--- src/rtl/alu_iterative_pkg.sv ---
// Shared definitions for the iterative ALU: opcode and FSM state encodings.
package alu_iterative_pkg;

  localparam int unsigned AluWidth = 8;

  typedef enum logic [2:0] {
    AluFwd  = 3'b000,
    AluAdd  = 3'b001,
    AluAnd  = 3'b010,
    AluOr   = 3'b011,
    AluMult = 3'b100,
    AluSll  = 3'b101,
    AluSrl  = 3'b110,
    AluSra  = 3'b111
  } alu_op_e;

  typedef enum logic [0:0] {
    StIdle = 1'b0,
    StRun  = 1'b1
  } alu_state_e;

  function automatic logic is_shift(alu_op_e op);
    return (op == AluSll) || (op == AluSrl) || (op == AluSra);
  endfunction

endpackage

--- src/rtl/alu_iter_datapath.sv ---
// Multi-cycle datapath: shift-and-add multiplier and one-bit-per-step shifter.
module alu_iter_datapath
  import alu_iterative_pkg::*;
#(
  parameter int unsigned WIDTH      = AluWidth,
  parameter int unsigned MUL_CYCLES = AluWidth
) (
  input  logic             clk,
  input  logic             reset,
  input  logic             load,
  input  logic             step,
  input  alu_op_e          op,
  input  logic [WIDTH-1:0] a,
  input  logic [WIDTH-1:0] b,
  output logic [WIDTH-1:0] acc_next,
  output logic             last
);

  localparam int unsigned CountWidth = $clog2(MUL_CYCLES + 1);

  alu_op_e               op_q;
  logic [WIDTH-1:0]      acc_q, mcand_q, mplier_q, acc_step;
  logic [CountWidth-1:0] count_q, count_load;

  // Shift amounts saturate at WIDTH: further steps could not change the result.
  always_comb begin
    count_load = CountWidth'(MUL_CYCLES);
    if (is_shift(op)) begin
      count_load = (b >= WIDTH'(WIDTH)) ? CountWidth'(WIDTH) : CountWidth'(b);
    end
  end

  always_comb begin
    acc_step = acc_q;
    case (op_q)
      AluMult: if (mplier_q[0]) acc_step = acc_q + mcand_q;
      AluSll:  acc_step = {acc_q[WIDTH-2:0], 1'b0};
      AluSrl:  acc_step = {1'b0, acc_q[WIDTH-1:1]};
      AluSra:  acc_step = {acc_q[WIDTH-1], acc_q[WIDTH-1:1]};
      default: acc_step = acc_q;
    endcase
  end

  always_ff @(posedge clk) begin
    if (!reset) begin
      op_q     <= AluFwd;
      acc_q    <= '0;
      mcand_q  <= '0;
      mplier_q <= '0;
      count_q  <= '0;
    end else if (load) begin
      op_q     <= op;
      acc_q    <= (op == AluMult) ? '0 : a;
      mcand_q  <= a;
      mplier_q <= b;
      count_q  <= count_load;
    end else if (step) begin
      acc_q    <= acc_step;
      mcand_q  <= {mcand_q[WIDTH-2:0], 1'b0};
      mplier_q <= {1'b0, mplier_q[WIDTH-1:1]};
      count_q  <= count_q - 1'b1;
    end
  end

  assign acc_next = acc_step;
  assign last     = (count_q == CountWidth'(1));

endmodule

--- src/rtl/alu_iterative.sv ---
// Execute-stage ALU: single-cycle logic/add ops, iterative multiply and shifts.
module alu_iterative
  import alu_iterative_pkg::*;
#(
  parameter int unsigned WIDTH      = AluWidth,
  parameter int unsigned MUL_CYCLES = AluWidth
) (
  input  logic             clk,
  input  logic             reset,
  input  logic             start,
  input  logic [2:0]       aluop,
  input  logic [WIDTH-1:0] data1,
  input  logic [WIDTH-1:0] data2,
  output logic [WIDTH-1:0] result,
  output logic             zero,
  output logic             busy,
  output logic             done
);

  alu_state_e       state_q, state_d;
  logic [WIDTH-1:0] result_q, result_d, single_res, acc_next;
  logic             done_q, done_d, load, step, last;
  alu_op_e          op;

  assign op = alu_op_e'(aluop);

  alu_iter_datapath #(
    .WIDTH      (WIDTH),
    .MUL_CYCLES (MUL_CYCLES)
  ) u_datapath (
    .clk      (clk),
    .reset    (reset),
    .load     (load),
    .step     (step),
    .op       (op),
    .a        (data1),
    .b        (data2),
    .acc_next (acc_next),
    .last     (last)
  );

  // DATA2 arrives already negated for SUB, so ADD covers both.
  always_comb begin
    single_res = data1;
    case (op)
      AluFwd:  single_res = data2;
      AluAdd:  single_res = data1 + data2;
      AluAnd:  single_res = data1 & data2;
      AluOr:   single_res = data1 | data2;
      default: single_res = data1;
    endcase
  end

  always_comb begin
    state_d  = state_q;
    result_d = result_q;
    done_d   = 1'b0;
    load     = 1'b0;
    step     = 1'b0;
    unique case (state_q)
      StIdle: begin
        if (start) begin
          if (op == AluMult || (is_shift(op) && data2 != '0)) begin
            load    = 1'b1;
            state_d = StRun;
          end else begin
            result_d = single_res;
            done_d   = 1'b1;
          end
        end
      end
      StRun: begin
        step = 1'b1;
        if (last) begin
          result_d = acc_next;
          done_d   = 1'b1;
          state_d  = StIdle;
        end
      end
      default: state_d = StIdle;
    endcase
  end

  always_ff @(posedge clk) begin
    if (!reset) begin
      state_q  <= StIdle;
      result_q <= '0;
      done_q   <= 1'b0;
    end else begin
      state_q  <= state_d;
      result_q <= result_d;
      done_q   <= done_d;
    end
  end

  assign result = result_q;
  assign zero   = (result_q == '0);
  assign busy   = (state_q == StRun);
  assign done   = done_q;

endmodule

--- config.mk ---
export PLATFORM = ihp-sg13g2
export DESIGN_NAME = alu_iterative
export DESIGN_NICKNAME = d
export VERILOG_FILES = /design/src/rtl/alu_iterative_pkg.sv /design/src/rtl/alu_iter_datapath.sv /design/src/rtl/alu_iterative.sv
export SDC_FILE = /design/constraint.sdc
export NUM_CORES = 1
export LEC_CHECK = 0
export BUFFER_PORTS_ARGS = -buffer_cell sg13g2_buf_2
export CAP_MARGIN = 10
export CORE_MARGIN = 18
export CORE_UTILIZATION = 55
export CTS_CLUSTER_DIAMETER = 30
export DETAILED_ROUTE_END_ITERATION = 10
export PLACE_DENSITY = 0.77
export SYNTH_ARGS = -nofsm -noshare
export SYNTH_HDL_FRONTEND = slang
export SYNTH_SLANG_ARGS = --single-unit
--- constraint.sdc ---
create_clock -name clk -period 1.7 [get_ports clk]
set_input_delay 0.085 -clock clk [delete_from_list [all_inputs] [get_ports clk]]
set_output_delay 0.085 -clock clk [all_outputs]
set_load 0.1 [all_outputs]
---- Word level (Yosys, flattened, before mapping) ----
Cells that the tools add are included.
word-level totals
  register bits after elaboration ......... 41
  input bits .............................. 22
  output and inout bits ................... 11
  word-level logic and storage cells ...... 67
operators by class
  add/sub/neg operators ................... 3
  $lt $le $gt $ge ......................... 1
  equality and inequality tests ........... 15
  muxes and demuxes ....................... 28
  bitwise logic cells ..................... 3
  reduce and logical (&&, ||, !) cells .... 9
operators with widths
  kind                                                                                  count
  8-bit two-way mux                                                                     11
  8-bit one-hot mux with 4 select lines                                                 2
  3-bit equality test (second input constant)                                           8
  8-bit adder                                                                           2
  4-bit two-way mux                                                                     4
  8-bit one-hot mux with 2 select lines                                                 1
  8-bit bitwise AND                                                                     1
  8-bit by 4-bit greater-or-equal comparator with 1-bit output (second input constant)  1
  8-bit logical NOT                                                                     1
  1-bit two-way mux                                                                     8
  8-bit OR                                                                              1
  8-bit nonzero test                                                                    1
  3-bit by 2-bit equality test with 1-bit output (second input constant)                2
  4-bit by 1-bit equality test with 1-bit output (second input constant)                1
  2-bit != test (second input constant)                                                 2
  1-bit one-hot mux with 2 select lines                                                 2
  4-bit by 1-bit subtractor with 4-bit output (second input constant)                   1
  3-bit by 1-bit equality test with 1-bit output (second input constant)                1
  3-bit logical NOT                                                                     1
  1-bit logical OR                                                                      3
  3-bit AND reduction                                                                   1
  2-bit by 1-bit != test with 1-bit output (second input constant)                      1
  2-bit nonzero test                                                                    1
  1-bit logical AND                                                                     1
  1-bit inverter                                                                        1

---- Logic depth before layout (Yosys ltp) ----
Gate-level depths: netlist of the first run.
  depth in word-level cells ............... 9
  mapped depth ............................ 11
  mapped depth without buffers ............ 8

---- Hierarchy ----
A second synthesis of the first run with hierarchy kept.
second synthesis, totals
  cell total of the unflattened synthesis .. 521
  area total of the unflattened synthesis .. 6605.5 um2
modules (own cells, without submodules)
  module             instances  cells an instance  area each (um2)  sequential area each (um2)
  alu_iter_datapath  1          332                4363.0           1518.7
  alu_iterative      1          189                2242.6           489.9

---- Least setup slack after synthesis of the first run ----
Ideal clock, no wire load.
  path type ............................... register to register
  start ................................... register state_q (netlist: busy)
  end ..................................... register result_q[5] (netlist: result[5])
  setup time .............................. 0.139 ns
  data arrival time ....................... 1.383 ns
  required time ........................... 1.561 ns
  slack ................................... 0.178 ns
  stages on the path, launching flop included .. 8
  path buffers ............................ 2
  period minus slack after synthesis ...... 1.522 ns
  path through ............................ dfrbpq_1 > buf_1 > nand2_1 > nor4_1 > or2_1 > buf_1 > nor2_1 > nor4_1
on the way
  cells in the longest elaborated chain, start to end .. 3
  elaborated cells between the ends (all ways) .. 6
  classes of those cells .................. 3 x eq/ne; 1 x mux; 1 x bitwise; 1 x reduce/logical
ends and longest elaborated chain
  item                           RTL line             source
  from (decl)                    alu_iterative.sv:20  alu_state_e state_q, state_d;
  from (signal assigned)         alu_iterative.sv:86  state_q <= StIdle;
  from (signal assigned)         alu_iterative.sv:90  state_q <= state_d;
  1-bit inverter                 --
  2-bit != test (no line)        --
  3-bit AND reduction (no line)  --
  to (signal assigned)           alu_iterative.sv:91  result_q <= result_d;
  to (decl)                      alu_iterative.sv:21  logic [WIDTH-1:0] result_q, result_d, single_res, acc_next;
Several ways; a longest one is shown, not always the timed one.
A chain may end at the register's enable or synchronous reset.

---- Worst setup path in the final report of the first run ----
  start ................................... register u_datapath.mcand_q[1]
  end ..................................... register u_datapath.acc_q[6]
on the way
  cells in the longest elaborated chain, start to end .. 5
ends and longest elaborated chain
  item                                   RTL line                 source
  from (decl)                            alu_iter_datapath.sv:22  logic [WIDTH-1:0] acc_q, mcand_q, mplier_q, acc_step;
  from (signal assigned)                 alu_iter_datapath.sv:59  mcand_q <= {mcand_q[WIDTH-2:0], 1'b0};
  8-bit adder                            alu_iter_datapath.sv:36  AluMult: if (mplier_q[0]) acc_step = acc_q + mcand_q;
  8-bit two-way mux                      alu_iter_datapath.sv:36
  8-bit one-hot mux with 4 select lines  alu_iter_datapath.sv:35  case (op_q)
  8-bit two-way mux                      alu_iter_datapath.sv:57  end else if (step) begin
  8-bit two-way mux                      alu_iter_datapath.sv:51  end else if (load) begin
  to (signal assigned)                   alu_iter_datapath.sv:53  acc_q <= (op == AluMult) ? '0 : a;
  to (signal assigned)                   alu_iter_datapath.sv:58  acc_q <= acc_step;
  to (decl)                              alu_iter_datapath.sv:22
Every way passes these cells. The select of a mux whose other input is x is not followed.

==> summary.txt, run 1 <==
Yosys
  – FF+latch count, synth: 41
  – Netlist cell types: 37
  – Sequential area share after synthesis: 31.12%
  – Warnings from Yosys: 1
  – Synthesized area per cell: 12.66 um^2
  – Main synth FF type: dfrbpq_1
  – Gate Count Post-Synth: 510
  – Synth Cell Area: 0.006456 mm^2

Final layout
  – Multi-input gate area: 0.003794 mm^2
  – Final instance area: 0.007082 mm^2
  – Filler cells: 648
  – FF/Latch Area: 0.002012 mm^2
  – Area growth, synth to finish: 9.696%
  – # diodes: 0
  – Final nets: 619
  – Share of cells above drive strength 1: 9.302%

Critical path
  – Cell Chain, Critical Path: a22oi_1 -> or4_2 -> a221oi_1 -> or3_1 -> a21oi_1 -> or4_2 -> a22oi_1 -> a21oi_1
  – Worst r2r dst: u_datapath.acc_q[6]
  – CP Launch Type: flop
  – Critical Path AT: 1.77 ns
  – CP Capture Type: flop
  – Worst-path fanout max: 6
  – CP Class: flop to flop
  – WP data required: 1.81 ns
  – Setup crit start: u_datapath.mcand_q[1]
  – Slowest cell on the critical path: or4_2
  – Buf+Inv Stages, Crit Path: 0
  – Flop-to-flop setup slack: 0.05 ns
  – Worst R2R Start: u_datapath.mcand_q[1]
  – Crit-path max cell delay: 0.28 ns
  – Number of cells on the critical path: 8
  – Reg2reg path depth: 8
  – Delay-heaviest family, CP: simple AND/OR/NAND/NOR gates

STA
  – Highest clock rate: 604.3 MHz
  – # setup viols final: 0
  – Tmin final: 1.655 ns
  – Max-fanout violation count: 0
  – Worst slew pin tran: 0.3563 ns
  – Slew margin rel.: 85.79%
  – Worst clock skew: 0.01007 ns
  – Final hold violations: 0
  – Final period utilization: 97.34%
  – Final Max Tran Viols: 0

Status
  – Status: completed

Floorplanning
  – DIE AREA: 0.02083 mm^2
  – IO Count: 33
  – N_taps: 0
  – Row count: 28
  – Core region area: 0.01143 mm^2
  – Die height: 144.3 um
  – Chip width: 144.3 um
  – Initial core utilization: 56.48%

Min path
  – Min-delay worst type: input pin to flop
  – Hold Path Stages: 3
  – Hold wc startpoint: reset
  – End of the worst hold path: u_datapath.acc_q[1]

Placed design
  – Final Wtd Congestion: 0.4985
  – DP HPWL: 11740 um
  – IO buf count: 32
  – Area after DPL: 0.006873 mm^2

Clocking
  – Latest clock arrival within the worst-skew pair: 0.24 ns
  – Clk sinks: 41
  – Inserted Clock Buffers: 9
  – H-Tree Level Count: 3
  – Clock Tree Buf Depth: 2
  – Hold-fix buffers, CTS: 0
  – Clk slew on worst S/H paths: 0.05 ns
  – CTS tree: built
  – Clock Tree Root: buf_4

GRT
  – Largest net degree at the start of global routing: 9
  – Vias in the first global route: 3725
  – First-pass GRT wire length: 23550 um
  – Initial antenna violation count: 0
  – Remaining Overflow, GRT: 0
  – All-Layer GR Usage: 9.662%

Detailed routing
  – Detailed-router iteration count before antenna repair: 5
  – Routed WL: 14940 um
  – Drt wl/cell: 24.82 um
  – Final ANT Viol Nets: 0
  – DRC: 0
  – Vias: 4002
  – Vias per cell: 6.648
  – 1st-iter DRT viols: 340

Power
  – Pleak: 294.2 nW
  – Power Dens Cells: 333.2 mW/mm^2
  – Max VDD drop: 2578 uV
  – Pwr Total: 2.360 mW

Flow run
  – Max-Cap Viols: 0
worst reg2reg max path: stages, from the launching register on:
cell	delay (ns)
dfrbpq_1	0.25
a22oi_1	0.15
or4_2	0.28
a221oi_1	0.23
or3_1	0.15
a21oi_1	0.04
or4_2	0.27
a22oi_1	0.10
a21oi_1	0.08
per-stage QoR:
step | setup TNS (ns) | hold WS (ns) | worst slack, ns | util (%) | cells
after floorplan | 0 | 0.1978 | 0.1779 | - | 550
after global placement | 0 | 0.2945 | 0.1325 | 60.13 | 581
after detailed placement | 0 | 0.2994 | 0.04058 | 60.13 | 581
after CTS | 0 | 0.06108 | 0.02434 | 61.60 | 597
after global routing | -0.003092 | 0.05697 | -0.003092 | 61.95 | 602
final | 0 | 0.07672 | 0.04516 | 61.95 | 602
power breakdown:
group,switching (mW),internal [mW]
Clock,0.251,0.207
Sequential,0.0425,1.38
Combinational,0.330,0.153
layer usage:
metal	vias up	global-route usage, %	wire [um]
Metal1	1966	-	-
Metal2	1825	25.50	7255
Metal5	-	0	21
Metal3	208	14.35	6476
Metal4	3	0.2418	1189
flip-flops by register name, indices dropped and copies added, names as in the netlist:
name,cells
u_datapath.op_q,3
done,1
result,8
u_datapath.count_q,4
u_datapath.mcand_q,8
busy,1
u_datapath.mplier_q,8
u_datapath.acc_q,8
layout make-up:
| cell class | instances | share of cell area [%] |
|---|---|---|
| Tie cell | 41 | 4.202 |
| Clock buffer | 9 | 1.845 |
| Multi-Input combinational cell | 396 | 53.57 |
| Inverter | 25 | 1.998 |
| Sequential cell | 41 | 28.41 |
| Timing Repair Buffer | 83 | 9.429 |
| Clock inverter | 7 | 0.5380 |
cells in the final DEF, fill, tap and decap left out:
cell / n
a22oi_1: 20
or4_1: 4
dfrbpq_2: 2
xor2_1: 3
nand2_1: 59
buf_1: 50
nor3_2: 1
dfrbpq_1: 39
or3_1: 3
nor2_1: 56
nand3b_1: 5
inv_2: 3
a21o_1: 6
a221oi_1: 15
inv_1: 29
nor2b_1: 5
a21oi_2: 2
a21oi_1: 63
tiehi: 41
and2_1: 8
nor4_2: 1
xnor2_1: 4
mux2_1: 8
and3_1: 4
or4_2: 2
nor2_2: 1
nand2b_1: 7
nand3_1: 15
or3_2: 2
o21ai_1: 50
nor3_1: 24
nor4_1: 9
nand4_1: 8
buf_2: 32
and4_1: 1
buf_4: 10
or2_1: 10
cell families after synthesis:
family | after synthesis | synth area share [%]
simple gates | 225 | 30.69
compound gates | 156 | 24.25
buf+inv | 72 | 10.01
other cells | 1 | 0.1124
xor+xnor | 7 | 1.574
flops | 41 | 31.12
mux | 8 | 2.249
worst max-delay path by stage:
stage | slack [ns] | to
floorplan | 0.18 | result[5]
global placement | 0.13 | u_datapath.acc_q[6]
detailed placement | 0.04 | u_datapath.acc_q[6]
CTS | 0.02 | u_datapath.acc_q[6]
global route | -0.003 | result[5]
finish | 0.05 | u_datapath.acc_q[6]
synth_stat cells (6+ instances only):
| library cell | n | area (um^2) |
|---|---|---|
| o21ai_1 | 50 | 453.6 |
| nor2_1 | 56 | 406.4 |
| a221oi_1 | 15 | 217.7 |
| nor4_1 | 9 | 97.98 |
| nand2_1 | 59 | 428.2 |
| nand4_1 | 8 | 87.09 |
| or2_1 | 10 | 90.72 |
| inv_1 | 22 | 119.8 |
| nor3_1 | 24 | 217.7 |
| buf_1 | 29 | 210.5 |
| buf_4 | 8 | 116.1 |
| and2_1 | 8 | 72.58 |
| mux2_1 | 8 | 145.2 |
| a22oi_1 | 20 | 217.0 |
| a21oi_1 | 63 | 571.5 |
| dfrbpq_1 | 41 | 2009 |
| buf_8 | 6 | 141.5 |
| a21o_1 | 6 | 76.20 |
| nand2b_1 | 7 | 63.50 |
| nand3_1 | 15 | 136.1 |
what timing repair did:
action,in CTS,in global routing
setup endpoints to repair,0,8
setup buffers,0,5
resized for setup,0,2
Power figures use the tool's default switching activity.
==> run 2, diff against run 1 <==
--- a/config.mk
+++ b/config.mk
@@ -5,13 +5,14 @@
 export SDC_FILE = /design/constraint.sdc
 export NUM_CORES = 1
 export LEC_CHECK = 0
+export ABC_AREA = 1
 export BUFFER_PORTS_ARGS = -buffer_cell sg13g2_buf_2
 export CAP_MARGIN = 10
 export CORE_MARGIN = 18
 export CORE_UTILIZATION = 55
 export CTS_CLUSTER_DIAMETER = 30
 export DETAILED_ROUTE_END_ITERATION = 10
-export PLACE_DENSITY = 0.77
+export PLACE_DENSITY = 0.78
 export SYNTH_ARGS = -nofsm -noshare
 export SYNTH_HDL_FRONTEND = slang
 export SYNTH_SLANG_ARGS = --single-unit
==> constraint.sdc (replaced) <==
create_clock -name clk -period 1.6 [get_ports clk]
set_input_delay 0.08 -clock clk [delete_from_list [all_inputs] [get_ports clk]]
set_output_delay 0.08 -clock clk [all_outputs]
set_load 0.1 [all_outputs]
==> run 2 against run 1 <==
Compared with the run above:
- fmax grew 14%
- die area is 13% lower
- critical path type unchanged
- non-clock buffer count decreased by 31
==> summary.txt, run 2 <==
STA
  – RSZ-0062 raised after global routing: no
  – Worst slew pin tran: 0.4410 ns
  – Final period utilization: 91.08%
  – Tmin final: 1.457 ns
  – # setup viols final: 0
  – Slew margin rel.: 82.41%
  – Final hold violations: 0
  – Worst clock skew: 0.007299 ns
  – Highest clock rate: 686.2 MHz
  – Max-fanout violation count: 0
  – Setup TNS: 0 ns
  – Final Max Tran Viols: 0

GRT
  – Largest net degree at the start of global routing: 9
  – Vias in the first global route: 2993
  – Remaining Overflow, GRT: 0
  – All-Layer GR Usage: 8.970%
  – Initial antenna violation count: 0
  – First-pass GRT wire length: 18120 um

Placed design
  – Final Wtd Congestion: 0.5119
  – Total placed cells including tap cells: 485
  – DP HPWL: 9102 um
  – Area after DPL: 0.005929 mm^2
  – IO buf count: 32

Detailed routing
  – Vias: 3039
  – 1st-iter DRT viols: 218
  – Vias per cell: 6.066
  – Routed WL: 11340 um
  – Detailed-router iteration count before antenna repair: 5
  – DRC: 0
  – Final ANT Viol Nets: 0
  – Drt wl/cell: 22.62 um

Critical path
  – WP data required: 1.71 ns
  – CP Capture Type: flop
  – Worst R2R Start: u_datapath.acc_q[1]
  – Reg2reg path depth: 18
  – CP Class: flop to flop
  – Worst-path fanout max: 6
  – Worst r2r dst: result[7]
  – CP Launch Type: flop
  – Flop-to-flop setup slack: 0.14 ns
  – Critical Path AT: 1.56 ns

Power
  – Pleak: 221.4 nW
  – Combinational share of power: 18.4%
  – Power Dens Cells: 398.5 mW/mm^2
  – Clock share of power: 19.4%
  – P_int: 1.822 mW
  – Part of the power in registers: 62.2%
  – Max VDD drop: 4986 uV
  – Psw: 0.6107 mW
  – Switching Share: 25.10%

Floorplanning
  – Row count: 25
  – IO Count: 33
  – Die height: 134.3 um
  – DIE AREA: 0.01803 mm^2
  – Core region area: 0.009253 mm^2
  – Initial core utilization: 57.39%
  – N_taps: 0
  – Chip width: 134.3 um

Final layout
  – Final instance area: 0.006105 mm^2
  – Most frequent cells in the layout: a21oi_1, nand2_1, tiehi, o21ai_1, dfrbpq_1
  – Area growth, synth to finish: 14.96%
  – Most common cell after layout, fill and taps aside: a21oi_1
  – Post-Layout Cell Count: 501
  – FF/Latch Area: 0.002016 mm^2
  – Util after Layout: 65.98%
  – Filler cells: 496
  – Share of cells above drive strength 1: 16.77%
  – # diodes: 0
  – Final nets: 518
  – Multi-input gate area: 0.002976 mm^2

Min path
  – End of the worst hold path: u_datapath.op_q[1]
  – Hold wc startpoint: reset
  – Min-delay worst type: input pin to flop
  – Hold Path Stages: 3

Yosys
  – Top-count cell post-synth: a21oi_1
  – Main synth FF type: dfrbpq_1
  – Synth Cell Area: 0.005311 mm^2
  – FF+latch count, synth: 41
  – Top cells by count, synth: a21oi_1, nand2_1, dfrbpq_1
  – Netlist cell types: 27
  – Synthesized area per cell: 13.05 um^2
  – Yosys top cell by area: dfrbpq_1
  – Post-synth top area share: 37.83%
  – Synth top area cells: dfrbpq_1, a21oi_1, nand2_1
  – Gate Count Post-Synth: 407
  – Sequential area share after synthesis: 37.83%
  – Warnings from Yosys: 1

Clocking
  – CTS tree: built
  – Clk sinks: 41
  – Clock Tree Buf Depth: 2
  – Latest clock arrival within the worst-skew pair: 0.23 ns
  – Inserted Clock Buffers: 9
  – Clock Tree Root: buf_4
  – H-Tree Level Count: 3
  – Clk slew on worst S/H paths: 0.05 ns

Status
  – Status: completed

Flow run
  – Max-Cap Viols: 0
-- run 2: how the worst max path moves through the flow --
stage,slack (ns),from,to,depth (start not counted)
floorplan,0.27,u_datapath.acc_q[1],result[7],18
global placement,0.15,u_datapath.acc_q[1],u_datapath.acc_q[7],18
detailed placement,0.11,u_datapath.acc_q[1],u_datapath.acc_q[7],18
CTS,0.09,u_datapath.acc_q[1],u_datapath.acc_q[7],18
global route,0.0002,u_datapath.acc_q[1],result[7],19
finish,0.14,u_datapath.acc_q[1],result[7],18
-- run 2: critical path, stage by stage (launching register included) --
cell,delay [ns]
dfrbpq_2,0.23
nand2_1,0.09
inv_2,0.04
a21oi_2,0.04
nand2_2,0.04
nand3_1,0.10
nand2_2,0.07
nand2_2,0.05
nand2_2,0.05
nand2_2,0.05
nand2_2,0.05
nand2_2,0.06
nand3_1,0.06
nand3_1,0.09
nand2_1,0.05
nand3_1,0.08
nand2_1,0.05
nand2_2,0.07
a21oi_2,0.06
-- run 2: repair_timing --
action / 4_1_cts / 5_1_grt
hold buffers: 0 / 0
endpoints found under the setup margin: 0 / 2
setup buffers: 0 / 0
gates resized for setup: 0 / 4
-- run 2: cell families after synthesis --
family / share of synthesized area [%]
and+or+nand+nor: 26.00
other: 0.1367
buffers and inverters: 6.014
AOI/OAI and AO/OA: 26.46
xor gates and xnor gates: 3.554
DFF: 37.83
-- run 2: stage by stage --
step	power [mW]	hold WS, ns	setup WS (ns)
global route	2.539	0.03727	0.0002341
finish	2.433	0.05649	0.1428
detailed placement	1.972	0.2939	0.1092
CTS	2.439	0.04601	0.09316
floorplan	1.838	0.1671	0.2739
global placement	1.963	0.2942	0.1538
-- run 2: power by group through the flow --
stage          sequential (mW)  clock (mW)  combinational [mW]
3_3_place_gp              1.53           0               0.437
2_1_floorplan             1.58           0               0.255
3_5_place_dp              1.53           0               0.444
5_1_grt                   1.52       0.531               0.491
6_report                  1.51       0.472               0.448
4_1_cts                   1.51       0.484               0.445
-- run 2: per-layer routing --
metal | GRT usage (%) | vias up | routed length [um]
Metal3 | 13.86 | 101 | 4928
Metal5 | 0 | - | 0
Metal4 | 0 | 0 | 516
Metal2 | 23.13 | 1352 | 5890
Metal1 | - | 1586 | -
-- run 2: layout make-up --
class / instances / share of cell area (%)
multi-input cells: 316 / 48.74
tie cells: 41 / 4.874
clock buffers: 9 / 2.140
clock inverters: 7 / 0.6241
repair buffers: 52 / 7.192
flip-flops and latches: 41 / 33.02
inverters: 35 / 3.418
==> run 3, diff against run 2 <==
--- a/config.mk
+++ b/config.mk
@@ -13,6 +13,8 @@
 export CTS_CLUSTER_DIAMETER = 30
 export DETAILED_ROUTE_END_ITERATION = 10
 export PLACE_DENSITY = 0.78
+export SKIP_CTS_REPAIR_TIMING = 1
 export SYNTH_ARGS = -nofsm -noshare
 export SYNTH_HDL_FRONTEND = slang
+export SYNTH_HIERARCHICAL = 1
 export SYNTH_SLANG_ARGS = --single-unit
==> run 3 against run 2 <==
Compared with the run above:
- setup slack worse by 0.080 ns
- clock-buffer cell count unchanged
- clock skew down 0.0042 ns
- routed wire length grew 8.8%
- first-iteration DRC count increased by 43%
- critical endpoint unchanged
==> summary.txt, run 3 <==
Status
  – Status: completed

Critical path
  – Flop-to-flop setup slack: 0.06 ns
  – CP Capture Type: flop
  – Critical Path AT: 1.65 ns
  – Reg2reg path depth: 20
  – Worst r2r dst: result[7]
  – Worst R2R Start: u_datapath/acc_q[1]
  – CP Launch Type: flop
  – CP Class: flop to flop
  – Setup crit start: u_datapath/acc_q[1]
  – Worst-path fanout max: 4
  – WP data required: 1.71 ns

Detailed routing
  – Vias per cell: 6.085
  – Final ANT Viol Nets: 0
  – Detailed-router iteration count before antenna repair: 4
  – Drt wl/cell: 22.18 um
  – Routed WL: 12330 um
  – 1st-iter DRT viols: 312
  – DRC: 0
  – Vias: 3383

Final layout
  – Most frequent cells in the layout: nand2_1, inv_1, a21oi_1, nor2_1, tiehi
  – # diodes: 0
  – Final nets: 573
  – Post-Layout Cell Count: 556
  – Share of cells above drive strength 1: 16.73%
  – Area growth, synth to finish: 17.07%
  – Most common cell after layout, fill and taps aside: nand2_1

Min path
  – Hold wc startpoint: reset
  – End of the worst hold path: u_datapath/acc_q[6]
  – Hold Path Stages: 3
  – Min-delay worst type: input pin to flop

GRT
  – Remaining Overflow, GRT: 0
  – Largest net degree at the start of global routing: 9
  – First-pass GRT wire length: 19590 um
  – All-Layer GR Usage: 8.971%
  – Initial antenna violation count: 0
  – Vias in the first global route: 3227

Floorplanning
  – Die height: 136.9 um
  – Chip width: 136.9 um
  – Row count: 26
  – N_taps: 0
  – IO Count: 33
  – Initial core utilization: 56.83%
  – DIE AREA: 0.01875 mm^2
  – Core region area: 0.009859 mm^2

Flow run
  – Max-Cap Viols: 0

Yosys
  – Warnings from Yosys: 4
  – Gate Count Post-Synth: 443
  – Netlist cell types: 34
  – Main synth FF type: dfrbpq_1
  – FF+latch count, synth: 41
  – Top cells by count, synth: nand2_1, inv_1, a21oi_1
  – Synth top area cells: dfrbpq_1, nand2_1, a21oi_1
  – Post-synth top area share: 35.85%
  – Top-count cell post-synth: nand2_1
  – Synth Cell Area: 0.005603 mm^2
  – Sequential area share after synthesis: 35.85%
  – Yosys top cell by area: dfrbpq_1
  – Synthesized area per cell: 12.65 um^2

STA
  – Worst clock skew: 0.003063 ns
  – Tmin final: 1.537 ns
  – Final Max Tran Viols: 0
  – Final hold violations: 0
  – Highest clock rate: 650.7 MHz
  – # setup viols final: 0
  – Final period utilization: 96.04%
  – Max-fanout violation count: 0
  – RSZ-0062 raised after global routing: yes
  – Slew margin rel.: 85.84%
  – Worst slew pin tran: 0.3552 ns

Placed design
  – Total placed cells including tap cells: 531
  – DP HPWL: 9841 um
  – Final Wtd Congestion: 0.5370
  – IO buf count: 32

Clocking
  – Clk sinks: 41
  – CTS tree: built
  – Latest clock arrival within the worst-skew pair: 0.23 ns
  – H-Tree Level Count: 3
  – Inserted Clock Buffers: 9
  – Clock Tree Root: buf_4
  – Clock Tree Buf Depth: 2
  – Clk slew on worst S/H paths: 0.04 ns

Power
  – Power Dens Cells: 385.2 mW/mm^2
  – Pleak: 230.9 nW
  – Pwr Total: 2.526 mW
  – Max VDD drop: 4953 uV
-- run 3: cell count changes after synthesis, moves of 4 or more --
cell and delta:
a221oi_1 +16, nand3_1 -4, and2_1 +5, nor2b_1 -7
a22oi_1 -14, nor2_1 +18, nand2_1 +12, nand4_1 +4
o21ai_1 -6, a21oi_1 -16, inv_1 +23
-- run 3: cell type report --
class / instances / area (um^2)
tie cells: 41 / 297.6
multi-input cells: 327 / 3128
repair buffers: 72 / 607.8
fillers: 536 / 3300
clock buffers: 9 / 130.6
flip-flops and latches: 41 / 2014
clock inverters: 7 / 38.10
inverters: 59 / 342.9
-- run 3: critical path: stages (launching register included) --
cell and delay [ns]:
dfrbpq_2 0.22, nand2_2 0.07, inv_1 0.05, a21oi_2 0.04, nand2_2 0.05, nand3_1 0.11, nand2_2 0.07, nand2_2 0.05
nand2_2 0.04, nand2_2 0.05, nand2_2 0.05, nand2_2 0.05, a21oi_1 0.12, nor3_2 0.07, nor2b_2 0.05, nand2_1 0.07
nand2_2 0.05, inv_2 0.04, a21oi_2 0.08, nand2_2 0.06, a21oi_2 0.05
-- run 3: cells by family (layout without fill, tap and decap cells) --
family                 Yosys count  count (layout)  synth area share, %
AO/OA/AOI/OAI                  122             122                22.92
XOR/XNOR                        12              12                3.109
buffers and inverters           73             147                8.420
flip-flops                      41              41                35.85
other                            2              41               0.2591
AND/OR/NAND/NOR                193             193                29.44
-- run 3: where the power goes --
group,total (mW),internal (mW),switching [mW]
combinational,0.548,0.181,0.368
clock,0.458,0.220,0.238
sequential,1.52,1.48,0.0436
-- run 3: worst max path at each step --
stage | end | slack, ns | depth (start not counted)
detailed placement | result[7] | 0.01 | 20
global placement | result[7] | 0.08 | 20
CTS | result[7] | 0.004 | 20
floorplan | u_datapath/count_q[0] | 0.04 | 10
global route | result[7] | -0.05 | 20
finish | result[7] | 0.06 | 20
-- run 3: layer usage --
layer	share of wire (%)	wire length [um]	track usage (%)	vias to the layer above
Metal1	-	-	-	1708
Metal3	43	5287	13.66	154
Metal5	0.089	11	0	-
Metal2	51	6317	23.42	1519
Metal4	5.8	715	0.04914	2
-- run 3: through the flow --
step | utilization, % | TNS, ns | setup slack (ns) | hold slack, ns | cell area [um^2]
floorplan | - | 0 | 0.03648 | 0.1671 | 5897
global route | 66.53 | -0.1067 | -0.05401 | 0.02929 | 6559
finish | 66.53 | 0 | 0.06329 | 0.04679 | 6559
global placement | 63.99 | 0 | 0.07990 | 0.2780 | 6309
CTS | 65.70 | 0 | 0.003701 | 0.03902 | 6477
detailed placement | 63.99 | 0 | 0.01349 | 0.2842 | 6309
